### config.mk
export PLATFORM = asap7
export DESIGN_NAME = serial_xs3_bcd_codec
export DESIGN_NICKNAME = d
export VERILOG_FILES = /design/src/rtl/serial_xs3_bcd_codec_pkg.sv /design/src/rtl/serial_xs3_bcd_codec_cell.sv /design/src/rtl/serial_xs3_bcd_codec.sv
export SDC_FILE = /design/constraint.sdc
export NUM_CORES = 1
export LEC_CHECK = 0
export BUFFER_PORTS_ARGS = -buffer_cell BUFx3_ASAP7_75t_R
export CORE_MARGIN = 1
export CORE_UTILIZATION = 45
export CORNER = TC
export CTS_BUF_LIST = BUFx2_ASAP7_75t_R BUFx4_ASAP7_75t_R BUFx8_ASAP7_75t_R
export CTS_CLUSTER_DIAMETER = 8
export DETAILED_ROUTE_END_ITERATION = 7
export PLACE_DENSITY = 0.66
export SLEW_MARGIN = 20
export SYNTH_ARGS = -nofsm -noshare
export SYNTH_HDL_FRONTEND = slang
export SYNTH_SLANG_ARGS = --single-unit
### constraint.sdc
# times in ps, capacitances in fF
create_clock -name Clk -period 380 [get_ports Clk]
set_input_delay 76 -clock Clk [delete_from_list [all_inputs] [get_ports Clk]]
set_output_delay 76 -clock Clk [all_outputs]
set_load 2 [all_outputs]
### src/rtl/serial_xs3_bcd_codec_pkg.sv
// Shared constants and helpers for the serial Excess-3 / BCD codec.
package xs3_pkg;
    localparam logic [3:0] XS3_OFFSET      = 4'd3;
    localparam logic       MODE_XS3_TO_BCD = 1'b0;
    localparam logic       MODE_BCD_TO_XS3 = 1'b1;

    function automatic logic bcd_invalid(input logic [3:0] nibble);
        return nibble > 4'd9;
    endfunction
endpackage

### src/rtl/serial_xs3_bcd_codec_cell.sv
// One-bit serial add/subtract of the constant 3, LSB first, with the
// carry/borrow flop cleared at every digit boundary.
module xs3_serial_cell (
    input  logic       Clk,
    input  logic       Rst,
    input  logic       en_i,
    input  logic       x_i,
    input  logic       sub_i,
    input  logic [1:0] pos_i,
    output logic       z_o,
    output logic       c_next_o
);
    logic c_q;
    logic k;

    // Constant 0011: k is set only on the two low bit positions of a digit.
    assign k = ~pos_i[1];

    always_comb begin
        z_o      = en_i ? (x_i ^ k ^ c_q) : 1'b0;
        c_next_o = sub_i ? ((~x_i & (k | c_q)) | (x_i & k & c_q))
                         : ((x_i & k) | (x_i & c_q) | (k & c_q));
    end

    always_ff @(posedge Clk) begin
        if (Rst)
            c_q <= 1'b0;
        else if (en_i)
            c_q <= (pos_i == 2'd3) ? 1'b0 : c_next_o;
    end
endmodule

### src/rtl/serial_xs3_bcd_codec.sv
// Multi-digit serial XS3<->BCD codec: Mealy bit output plus a registered
// frame word with per-digit validity flags and a frame-done pulse.
module serial_xs3_bcd_codec
    import xs3_pkg::*;
#(
    parameter int NDIGITS = 4
) (
    input  logic                   Clk,
    input  logic                   Rst,
    input  logic                   En,
    input  logic                   X,
    input  logic                   Mode,
    output logic                   Z,
    output logic [4*NDIGITS-1:0]   Q,
    output logic [NDIGITS-1:0]     DigitErr,
    output logic                   Err,
    output logic                   Done
);
    localparam int FB = 4 * NDIGITS;
    localparam int CW = $clog2(FB);

    logic [CW-1:0]      bit_cnt_q, bit_cnt_d;
    logic               mode_q;
    logic [FB-1:0]      sr_q, sr_d;
    logic [NDIGITS-1:0] flags_q, flags_d;
    logic [1:0]         pos;
    logic               first, last, mode_eff, sub, c_next, dig_err;
    logic [3:0]         nib;

    assign pos      = bit_cnt_q[1:0];
    assign first    = (bit_cnt_q == '0);
    assign last     = (bit_cnt_q == CW'(FB - 1));
    assign mode_eff = first ? Mode : mode_q;
    assign sub      = (mode_eff == MODE_XS3_TO_BCD);

    xs3_serial_cell u_cell (
        .Clk      (Clk),
        .Rst      (Rst),
        .en_i     (En),
        .x_i      (X),
        .sub_i    (sub),
        .pos_i    (pos),
        .z_o      (Z),
        .c_next_o (c_next)
    );

    // Add-mode input is recovered from the output nibble (out - 3 mod 16).
    always_comb begin
        nib     = {Z, sr_q[FB-1 -: 3]};
        dig_err = sub ? (c_next | bcd_invalid(nib)) : bcd_invalid(nib - XS3_OFFSET);
        sr_d    = {Z, sr_q[FB-1:1]};
        bit_cnt_d = last ? '0 : bit_cnt_q + CW'(1);
        flags_d = flags_q;
        for (int k = 0; k < NDIGITS; k++)
            if (pos == 2'd3 && (bit_cnt_q >> 2) == CW'(k))
                flags_d[k] = dig_err;
    end

    always_ff @(posedge Clk) begin
        if (Rst) begin
            bit_cnt_q <= '0;
            mode_q    <= 1'b0;
            sr_q      <= '0;
            flags_q   <= '0;
            Q         <= '0;
            DigitErr  <= '0;
            Err       <= 1'b0;
            Done      <= 1'b0;
        end else begin
            Done <= En && last;
            if (En) begin
                bit_cnt_q <= bit_cnt_d;
                sr_q      <= sr_d;
                flags_q   <= flags_d;
                if (first)
                    mode_q <= Mode;
                if (last) begin
                    Q        <= sr_d;
                    DigitErr <= flags_d;
                    Err      <= |flags_d;
                end
            end
        end
    end
endmodule
Word level (Yosys, flattened, before mapping)
Cells that the tools add are included.
- $add $sub $neg: 2
- order comparisons: 2
- equal/unequal tests: 5
- mux-type cells: 10
- bitwise gates (word level): 14
- reduce and logical (&&, ||, !) cells: 9
- operators by type and width (kind ; number):
    $mux 1 ; 9
    $gt 4x4->1 const B ; 2
    $logic_not 4->1 ; 2
    $eq 2x2->1 const B ; 3
    $and 1x1->1 ; 5
    $logic_and 1x1->1 ; 5
    $or 1x1->1 ; 5
    $add 4x1->4 const B ; 1
    $eq 4x4->1 const B ; 1
    $mux 4 ; 1
    $reduce_or 4->1 ; 1
    $sub 4x2->4 const B ; 1
    $eq 2x1->1 const B ; 1
    $not 1->1 ; 2
    $reduce_and 2->1 ; 1
    $xor 1x1->1 ; 2
- register bits: 48
- input port bits: 5
- output and inout bits: 23

Longest topological paths before layout
Gate-level depths: netlist of run 1.
- word-level depth: 9
- mapped depth: 7
- depth with buffers taken out: 7

Modules after synthesis
From an unflattened synthesis of run 1, not the netlist that was laid out.
- cells, all modules: 238
- area, all modules: 30.793 um2
- modules (own cells, without submodules) (module ; instances ; cells an instance ; area an instance (um2) ; seq. area each (um2)):
    serial_xs3_bcd_codec ; 1 ; 225 ; 29.175 ; 13.414
    xs3_serial_cell ; 1 ; 13 ; 1.618 ; 0.292

Worst setup path after synthesis of run 1
Ideal clock, no wire load.
- kind: reg2reg
- start: register bit_cnt_q[1]
- end: register DigitErr[2]
- arrival time: 291.7 ps
- required time: 358.8 ps
- path slack: 67.1 ps
- cell stages (with the launch flop): 7
- period minus slack after synthesis: 312.9 ps
- cells stage by stage: DFFHQNx1 > FAx1 > INVx1 > AO21x1 > OA211x2 > OA31x2 > OAI22x1
- longest elaborated chain between the ends: 8
- elaborated cells on any way between the ends: 25
- those cells by class: add/sub: 1; order compare: 2; eq/ne: 2; mux: 5; bitwise: 12; reduce/logical: 3
- ends and longest elaborated chain (item ; line ; source):
    from (decl) ; serial_xs3_bcd_codec.sv:22 ; logic [CW-1:0] bit_cnt_q, bit_cnt_d;
    from (signal assigned) ; serial_xs3_bcd_codec.sv:72 ; bit_cnt_q <= bit_cnt_d;
    $not 1->1 ; serial_xs3_bcd_codec_cell.sv:17 ; assign k = ~pos_i[1];
    $xor 1x1->1 (tied with other cells) (2 in series) ; serial_xs3_bcd_codec_cell.sv:20 ; z_o = en_i ? (x_i ^ k ^ c_q) : 1'b0;
    $mux 1 (tied with other cells) ; serial_xs3_bcd_codec_cell.sv:20 ;
    $sub 4x2->4 (tied with other cells) ; serial_xs3_bcd_codec.sv:50 ; dig_err = sub ? (c_next | bcd_invalid(nib)) : bcd_invalid(nib - XS3_OFFSET);
    $gt 4x4->1 / $or 1x1->1 (equally long branches) ; serial_xs3_bcd_codec_pkg.sv:8, serial_xs3_bcd_codec.sv:50 ;
    $mux 1 ; serial_xs3_bcd_codec.sv:50 ;
    $mux 1 ; serial_xs3_bcd_codec.sv:55 ; if (pos == 2'd3 && (bit_cnt_q >> 2) == CW'(k))
    to (signal assigned) ; serial_xs3_bcd_codec.sv:79 ; DigitErr <= flags_d;
    to (decl) ; serial_xs3_bcd_codec.sv:15 ; output logic [NDIGITS-1:0] DigitErr,
Several ways; a longest one is shown, not always the timed one.
A chain may end at the register's enable or synchronous reset.

Worst setup path in the final report of run 1
- start: register u_cell.c_q
- end: output port Z
- longest elaborated chain between the ends: 2
- ends and longest elaborated chain (item ; line ; source):
    from (decl) ; serial_xs3_bcd_codec_cell.sv:13 ; logic c_q;
    from (signal assigned) ; serial_xs3_bcd_codec_cell.sv:29 ; c_q <= (pos_i == 2'd3) ? 1'b0 : c_next_o;
    $xor 1x1->1 ; serial_xs3_bcd_codec_cell.sv:20 ;
    $mux 1 ; serial_xs3_bcd_codec_cell.sv:20 ;
    to (decl) ; serial_xs3_bcd_codec.sv:13 ; output logic Z,
No other way between the ends.

==> metrics.cfg, run 1 <==
[power]
peakVddDrop_v=0.00198
totalPowerFinal_mw=0.270
power_density_nw_per_um2=7930
leakagePower_nw=31.5

[timing]
worst_slew_pin_slew_ps=106
min_period_ps=356
maxSlewHeadroom_pct=66.9
hold-worst-slack_ps=30.9
maxSlewViolCount=0
fin_tns_setup_ps=0
rsz0062_at_grt=false
skew_ps=5.26
timing.final.crit_share_pct=93.7
max_freq_ghz=2.81
setup_viol=0
hold_viol=0

[grt]
grt_pass1_vias=1760
overflow=0
grt_pass1_wl_um=752
grt_max_degree=21
globalRouteTotalUtil_pct=5.70

[logic_synthesis]
syn_nets=232
netlist_area_um2=29.9
synth.avg_cell_area_um2=0.133
synth_seq_cells=46
synth.area.top_cells=DFFHQNx1 45%, OA211x2 12%, NAND2x1 8.8%
yosysSeqAreaShare_pct=44.9
yosysTopAreaCellShare_pct=44.9
synth_cell_type_count=26
ys_warn_count=1
syn-instance-count=225
synth_largest_area_cell=DFFHQNx1

[final_layout]
final_nets=258
diodes=0
area_growth_pct=14.1
layout_commonest_cell=DFFHQNx1
final_layout_size_suffix_gt1_share_pct=38.9
final_cell_mix=46 x DFFHQNx1, 42 x INVx1, 34 x BUFx3
fin_cells=310
fin_area_um2=34.1

[cts]
cts_tree=built
cts_made_buffers=5
clockRootBuffer=BUFx2
clk_pin_slew_worst_paths_ps=43
clock_latency_ps=56
ctsLongestPathBuffers=2
h-tree-depth=2
cts_sinks=46

[place]
dp_hpwl_um=327
gp_congestion=0.524
io_buffer_count=27
placed_cells=301
place_area_um2=33.2

[critical_path]
critPathArrivalTime_ps=280
start_kind=flop
cp.required_ps=304
crit_top_cell=INVx1
crit_path_max_fanout=3
rrSetupSlack_ps=77
crit_type=reg2out
worst_path_max_delay_cell=DFFHQNx1
critPathCaptureType=output pin
path_cells=INVx1, FAx1, BUFx3, INVx1, NAND2x1, INVx1, BUFx3
slowest_delay_ps=63

[floorplan]
start_util_pct=47.1
fp.dieW_um=10.1
core_um2=63.4
row_count=29
die_y_um=10.1
io_pins=28
dieArea_um2=103

[run]
cap_violations=0

[worst_hold_path]
hp-class=in2reg

[drt]
first_iter_violations=32
drtAntennaViolNets=0
wl_m3_um=203
avgViaCountPerCell=5.98
first_pass_iters=3
wl_per_cell_um=1.45
drc_errors=0
drt-m2-wl_um=195
dr_total_vias=1854
drt-total-wl_um=449
wl_m4_um=36

[outcome]
status=complete, no violations

[synth_stat cells (all sizes together)]
master  count
DFFHQN     46
INV        42
NAND2      30
OA211      30
BUF        15
OR2         7
OAI22       6
AND3        5
AO21        5
NOR2        5
OR3         5
AND2        4
AND4        4
OA21        4
OA31        4
AOI21       3
OAI21       3
FA          2
XNOR2       2
OA222       1
OR4         1
OR5         1
[sequential cells by signal (all words and copies together) (netlist names)]
signal / count
u_cell.c_q: 1
Err: 1
Done: 1
DigitErr: 4
Q: 16
flags_q: 3
mode_q: 1
sr_q: 15
bit_cnt_q: 4
[worst max-delay path, delay by kind of cell (launching register included)]
kind | cells | cell delay [ps]
AND/OR/NAND/NOR | 1 | 16
buffers and inverters | 5 | 95
flip-flops | 1 | 63
adder cells (fa/ha/maj) | 1 | 48
[cell families after synthesis]
family	synth area share, %
XOR/XNOR	1.07
adder cells (fa/ha/maj)	1.37
AND/OR/NAND/NOR	18.8
flip-flops	44.9
AO/OA/AOI/OAI	23.3
buffers and inverters	10.4
[final cells by class]
type / count / area, um^2
Fill cell: 343 / 29.4
Sequential cell: 46 / 13.4
Tap cell: 58 / 1.69
Clock buffer: 7 / 0.714
Clock inverter: 1 / 0.102
Inverter: 42 / 1.84
Multi-Input combinational cell: 122 / 13.3
Timing Repair Buffer: 34 / 2.97
[stage by stage]
step,util [%],worst slack (ps)
floorplan,-,67.1
global placement,52.3,65.9
detailed placement,52.3,64.3
CTS,53.6,9.39
global route,53.7,10.8
finish,53.7,24.0
[power by group]
part	internal (mW)	leakage, nW	switching, mW
logic	0.0181	20.3	0.0188
clock network	0.0328	0.946	0.0468
registers	0.148	10.2	0.00583
total	0.199	31.5	0.0714
[worst paths after layout]
kind / cells past startpoint / startpoint / end
setup / recovery: 7 / u_cell.c_q$_SDFFE_PP0P_ / Z
hold / removal: 2 / Rst / sr_q[15]$_SDFFE_PP0P_
setup reg to reg: 8 / u_cell.c_q$_SDFFE_PP0P_ / DigitErr[0]$_SDFFE_PP0P_
hold reg to reg: 1 / sr_q[12]$_SDFFE_PP0P_ / Q[11]$_SDFFE_PP0P_
[what timing repair did]
item	in CTS	in global routing
hold buffers	0	0
setup endpoints to repair	0	1
setup buffers	0	1
gates resized for setup	0	0
[metal layers]
metal | GRT usage, % | vias to the layer above | share of wire, %
M4 | 2.23 | 19 | 8.0
M5 | 2.16 | 0 | 3.1
M2 | 13.5 | 983 | 43
M1 | - | 786 | -
M7 | 0 | - | 0
M3 | 10.2 | 66 | 45
M6 | 0 | 0 | 0
No activity file was read; power rests on OpenSTA's default activity.
==> inputs of run 2 (changes only) <==
--- a/config.mk
+++ b/config.mk
@@ -5,6 +5,7 @@
 export SDC_FILE = /design/constraint.sdc
 export NUM_CORES = 1
 export LEC_CHECK = 0
+export ABC_AREA = 1
 export BUFFER_PORTS_ARGS = -buffer_cell BUFx3_ASAP7_75t_R
 export CORE_MARGIN = 1
 export CORE_UTILIZATION = 45
==> metrics.cfg, run 2 <==
[final_layout]
area_growth_pct=14.3
final_cell_mix=50 x INVx1, 46 x DFFHQNx1, 32 x BUFx3
final_nets=266  ; +3.1%
final_core_util_pct=54.0  ; +0.25 points
num-fill-cells=336  ; -2.0%
largest_register=Q
final_layout_size_suffix_gt1_share_pct=35.8  ; -3.1 points
fin_area_um2=34.2  ; +0.47%
layout_commonest_cell=INVx1
area.sequential_um2=13.4  ; unchanged
diodes=0  ; unchanged
reg.largest.list=Q: 16 flops, sr_q: 15 flops
largest_reg_flops=16  ; unchanged
multi_input_area_um2=13.5  ; +1.1%

[timing]
skew_ps=4.72  ; -0.545 ps
worst_slack_ps=52.6  ; +28.5 ps
hold_viol=0  ; unchanged
min_period_ps=327  ; -28.5 ps
rsz0062_at_grt=false
worst_slew_pin_slew_ps=70.3  ; -35.5 ps
maxSlewHeadroom_pct=78.0  ; +11 points
max_freq_ghz=3.05  ; +8.7%
fin_tns_setup_ps=0  ; unchanged
setup_viol=0  ; unchanged
timing.final.crit_share_pct=86.2  ; -7.5 points
maxSlewViolCount=0  ; unchanged

[power]
leakagePower_nw=31.1  ; -1.1%
power_density_nw_per_um2=7460  ; -5.9%
peakVddDrop_v=0.00176  ; -11%
totalPowerFinal_mw=0.255  ; -5.5%

[critical_path]
slowest_delay_ps=56  ; -7 ps
path_cells=INVx1, FAx1, BUFx3, NOR2x2, BUFx3
crit_top_cell=BUFx3
crit_type=reg2out
critPathCaptureType=output pin
worst_path_max_delay_cell=DFFHQNx1
start_kind=flop
critPathArrivalTime_ps=251  ; -29 ps
rrSetupSlack_ps=83  ; +6 ps
cp-endpoint=Z
critPathLaunch=u_cell.c_q$_SDFFE_PP0P_
r2r_start=u_cell.c_q$_SDFFE_PP0P_
crit_path_max_fanout=3  ; unchanged
rr_worst_depth=10  ; +2
cp.required_ps=304  ; about the same
reg2reg_to=DigitErr[2]$_SDFFE_PP0P_

[logic_synthesis]
synthFlopType=DFFHQNx1
synth_seq_cells=46  ; unchanged
synth_xor_area_share_pct=0  ; -1.1 points
synth.avg_cell_area_um2=0.131  ; -1.5%
postSynth.asyncResetShare_pct=0  ; unchanged
syn-instance-count=229  ; +1.8%
synth.area.top_cells=DFFHQNx1 45%, OA21x2 8.9%, INVx1 7.3%
synth_common_cells=50 x INVx1, 46 x DFFHQNx1, 26 x OA21x2, 17 x NAND2x1, 13 x AOI21x1
netlist_area_um2=29.9  ; +0.24%
ys_warn_count=1  ; unchanged
synth_fa_ha_area_share_pct=1.36  ; -0.0033 points
yosysSeqAreaShare_pct=44.8  ; -0.11 points
yosysTopAreaCellShare_pct=44.8  ; -0.11 points
synth_compound_area_share_pct=27.8  ; +4.4 points
syn_nets=236  ; +1.7%
synthSimpleGateAreaFrac_pct=15.9  ; -3.0 points
synth_largest_area_cell=DFFHQNx1
synth_cell_type_count=24  ; -7.7%
synth_comb_area_leader=compound AO/OA/AOI/OAI gates
synth_most_common_cell=INVx1

[worst_hold_path]
hp-class=in2reg
worstHoldPathCells=2  ; unchanged

[outcome]
status=complete, no violations

[drt]
avgViaCountPerCell=5.86  ; -2.0%
dr_total_vias=1864  ; +0.54%
drc_errors=0  ; unchanged
first_iter_violations=28  ; -13%
drtAntennaViolNets=0  ; unchanged
first_pass_iters=2  ; -1
drt-total-wl_um=462  ; +2.9%
wl_per_cell_um=1.45  ; +0.31%

[place]
pre_cts_ws_ps=33.7  ; -30.6 ps
gp_congestion=0.498  ; -5.0%
place_area_um2=33.4  ; +0.88%
dp_hpwl_um=332  ; +1.7%
io_buffer_count=27  ; unchanged

[floorplan]
core_um2=63.4  ; unchanged
io_pins=28  ; unchanged
start_util_pct=47.2  ; +0.12 points
dieArea_um2=103  ; +0.20%
fp.dieW_um=10.2  ; about the same
die_y_um=10.2  ; about the same
row_count=29  ; unchanged

[grt]
grt_pass1_wl_um=772  ; +2.7%
globalRouteTotalUtil_pct=5.97  ; +0.26 points
overflow=0  ; unchanged
grt_pass1_vias=1672  ; -5.0%
grt_max_degree=22  ; +4.8%

[cts]
cts_tree=built
cts_made_buffers=5  ; unchanged
h-tree-depth=2  ; unchanged
clockRootBuffer=BUFx2
clk_pin_slew_worst_paths_ps=42  ; about the same
ctsLongestPathBuffers=2  ; unchanged
cts_sinks=46  ; unchanged
clock_latency_ps=56  ; about the same

[run]
cap_violations=0  ; unchanged

run 2: cell families after synthesis:
kind of cell | after synthesis
DFF | 46
and+or+nand+nor | 48
buffers and inverters | 60
adders and majority gates | 2
AOI/OAI and AO/OA | 73
run 2: timing repair:
| action | CTS | global route |
|---|---|---|
| hold buffers | 0 | 0 |
| setup buffers | 0 | 2 |
| gates resized for setup | 0 | 0 |
| setup endpoints to repair | 0 | 1 |
run 2: worst min path at each step:
stage / start / end / slack, ps
floorplan: DigitErr[3]$_SDFFE_PP0P_ / DigitErr[3]$_SDFFE_PP0P_ / 51
detailed placement: DigitErr[3]$_SDFFE_PP0P_ / DigitErr[3]$_SDFFE_PP0P_ / 54
global route: Rst / flags_q[2]$_SDFFE_PP0P_ / 30
finish: Rst / flags_q[1]$_SDFFE_PP0P_ / 32
global placement: DigitErr[3]$_SDFFE_PP0P_ / DigitErr[3]$_SDFFE_PP0P_ / 53
CTS: Rst / flags_q[1]$_SDFFE_PP0P_ / 32
run 2: routing by layer:
metal  track usage, %  wire (um)  vias to the layer above
M2               14.5        207                      989
M5               2.14         13                        0
M6                  0          0                        0
M7                  0          0                        -
M3               10.2        204                       72
M1                  -          -                      783
M4               2.54         36                       20
run 2: final cells by class:
class,instances,share of cell area [%]
clock buffer,6,1.28
clock inverter,2,0.469
inverter,51,6.56
multi-input combinational,123,39.4
sequential,46,39.2
tap,58,4.94
timing repair buffer,32,8.18
run 2: power breakdown:
group	internal (mW)	total (mW)	switching, mW
Sequential	0.147	0.150	0.00306
Combinational	0.0169	0.0392	0.0223
Clock	0.0185	0.0660	0.0476
run 2: worst max-delay path, delay by kind of cell (launching register included):
kind	cells	cell delay, ps
DFF	1	56
and+or+nand+nor	1	14
adders and majority gates	1	49
buffers and inverters	3	75
run 2: metrics by stage:
step | instances | hold slack [ps]
2_1_floorplan | 229 | 51.4
3_3_place_gp | 308 | 53.4
3_5_place_dp | 308 | 53.6
4_1_cts | 316 | 31.8
5_1_grt | 318 | 29.9
6_report | 318 | 32.1
==> inputs of run 3 (changes only) <==
--- a/config.mk
+++ b/config.mk
@@ -10,7 +10,6 @@
 export CORE_MARGIN = 1
 export CORE_UTILIZATION = 45
 export CORNER = TC
-export CTS_BUF_LIST = BUFx2_ASAP7_75t_R BUFx4_ASAP7_75t_R BUFx8_ASAP7_75t_R
 export CTS_CLUSTER_DIAMETER = 8
 export DETAILED_ROUTE_END_ITERATION = 7
 export PLACE_DENSITY = 0.66
==> metrics.cfg, run 3 (synthesis results as in run 2) <==
[drt]
drc_errors=0  ; unchanged
first_iter_violations=22  ; -21%
wl_per_cell_um=1.44  ; -0.87%
first_pass_iters=2  ; unchanged
drt-total-wl_um=458  ; -0.87%
avgViaCountPerCell=5.89  ; +0.43%
drtAntennaViolNets=0  ; unchanged
dr_total_vias=1872  ; +0.43%

[grt]
grt_max_degree=22  ; unchanged
grt_pass1_vias=1660  ; -0.72%
grt_pass1_wl_um=767  ; -0.65%
globalRouteTotalUtil_pct=5.92  ; -0.043 points
overflow=0  ; unchanged

[cts]
cts_sinks=46  ; unchanged
clock_latency_ps=57  ; about the same
ctsLongestPathBuffers=2  ; unchanged
cts_made_buffers=5  ; unchanged
clockRootBuffer=BUFx2
cts_tree=built
clk_pin_slew_worst_paths_ps=43  ; about the same
h-tree-depth=2  ; unchanged
hold_buffers=0  ; unchanged

[critical_path]
critical_path.top_delay_family=buffers and inverters
reg2reg_to=DigitErr[2]$_SDFFE_PP0P_
path_depth=5  ; unchanged
crit_path_max_fanout=3  ; unchanged
critPathCaptureType=output pin
rrSetupSlack_ps=81  ; about the same
cp-endpoint=Z
path_cells=INVx1, FAx1, BUFx3, NOR2x2, BUFx3
worst_path_max_delay_cell=DFFHQNx1
critPathLaunch=u_cell.c_q$_SDFFE_PP0P_
crit_type=reg2out
crit_buf_inv=3  ; unchanged
cp.required_ps=304  ; about the same
slowest_delay_ps=56  ; about the same
start_kind=flop
crit_top_cell=BUFx3
critPathArrivalTime_ps=252  ; about the same
rr_worst_depth=10  ; unchanged
r2r_start=u_cell.c_q$_SDFFE_PP0P_

[place]
dp_hpwl_um=332  ; unchanged
io_buffer_count=27  ; unchanged
gp_congestion=0.498  ; unchanged
pre_cts_ws_ps=33.7  ; unchanged
place_area_um2=33.4  ; unchanged

[final_layout]
multi_input_area_um2=13.5  ; unchanged
num-fill-cells=337  ; +0.30%
final_cell_mix=50 x INVx1, 46 x DFFHQNx1, 32 x BUFx3
largest_register=Q
final_nets=266  ; unchanged
layout_commonest_cell=INVx1
fin_area_um2=34.4  ; +0.43%
reg.largest.list=Q: 16 flops, sr_q: 15 flops
largest_reg_flops=16  ; unchanged
area_growth_pct=14.8
area.sequential_um2=13.4  ; unchanged
final_layout_size_suffix_gt1_share_pct=35.8  ; unchanged
diodes=0  ; unchanged

[floorplan]
fp.dieW_um=10.2  ; unchanged
core_um2=63.4  ; unchanged
dieArea_um2=103  ; unchanged
die_y_um=10.2  ; unchanged
io_pins=28  ; unchanged
start_util_pct=47.2  ; unchanged
row_count=29  ; unchanged

[run]
cap_violations=0  ; unchanged

[timing]
fin_tns_setup_ps=0  ; unchanged
maxSlewViolCount=0  ; unchanged
rsz0062_at_grt=false
maxSlewHeadroom_pct=78.1  ; +0.084 points
timing.final.crit_share_pct=86.3  ; +0.10 points
min_period_ps=328  ; +0.390 ps
max_freq_ghz=3.05  ; -0.12%
skew_ps=5.58  ; +0.859 ps
worst_slack_ps=52.2  ; -0.390 ps
hold_viol=0  ; unchanged
setup_viol=0  ; unchanged
hold-worst-slack_ps=33.1  ; +1.10 ps
worst_slew_pin_slew_ps=70.0  ; -0.269 ps

[power]
leakagePower_nw=31.4  ; +0.82%
power_density_nw_per_um2=7710  ; +3.5%
peakVddDrop_v=0.00178  ; +0.96%

[outcome]
status=complete, no violations

[worst_hold_path]
hp-class=in2reg

-- run 3: cell types whose count changed in the layout (fill, tap and decap cells not counted), sizes merged --
| cell | change |
|---|---|
| BUF | +1 |
| INV | -1 |
-- run 3: worst min path at each step --
stage,from,to,cells past startpoint
floorplan,DigitErr[3]$_SDFFE_PP0P_,DigitErr[3]$_SDFFE_PP0P_,1
global placement,DigitErr[3]$_SDFFE_PP0P_,DigitErr[3]$_SDFFE_PP0P_,1
detailed placement,DigitErr[3]$_SDFFE_PP0P_,DigitErr[3]$_SDFFE_PP0P_,1
CTS,Rst,flags_q[0]$_SDFFE_PP0P_,2
global route,Rst,flags_q[0]$_SDFFE_PP0P_,2
finish,Rst,flags_q[0]$_SDFFE_PP0P_,2
-- run 3: stage by stage --
step	total power, mW	std cells	util, %
after global placement	0.194	308	52.7
after global routing	0.273	318	54.2
final	0.265	318	54.2
after CTS	0.265	316	53.9
after floorplan	0.189	229	-
after detailed placement	0.194	308	52.7
-- run 3: area by class of cell --
cell class	count	area share [%]
clock inverters	1	0.297
inverters	51	6.53
multi-input cells	123	39.2
clock buffers	7	1.87
well taps	58	4.92
repair buffers	32	8.15
flip-flops and latches	46	39.0
-- run 3: metal layers --
layer  up-vias  wire length (um)  GRT usage, %
M1         783                 -             -
M2         990               203          14.5
M3          78               202          10.1
M4          21                39          2.54
M5           0                13          2.14
M6           0                 0             0
M7           -                 0             0
-- run 3: report_power, final --
part | internal (mW) | switching [mW]
registers | 0.147 | 0.00306
logic | 0.0169 | 0.0221
clock network | 0.0288 | 0.0474
-- run 3: timing repair --
item	in CTS	in global routing
setup endpoints to repair	0	1
resized for setup	0	0
setup buffers	0	2
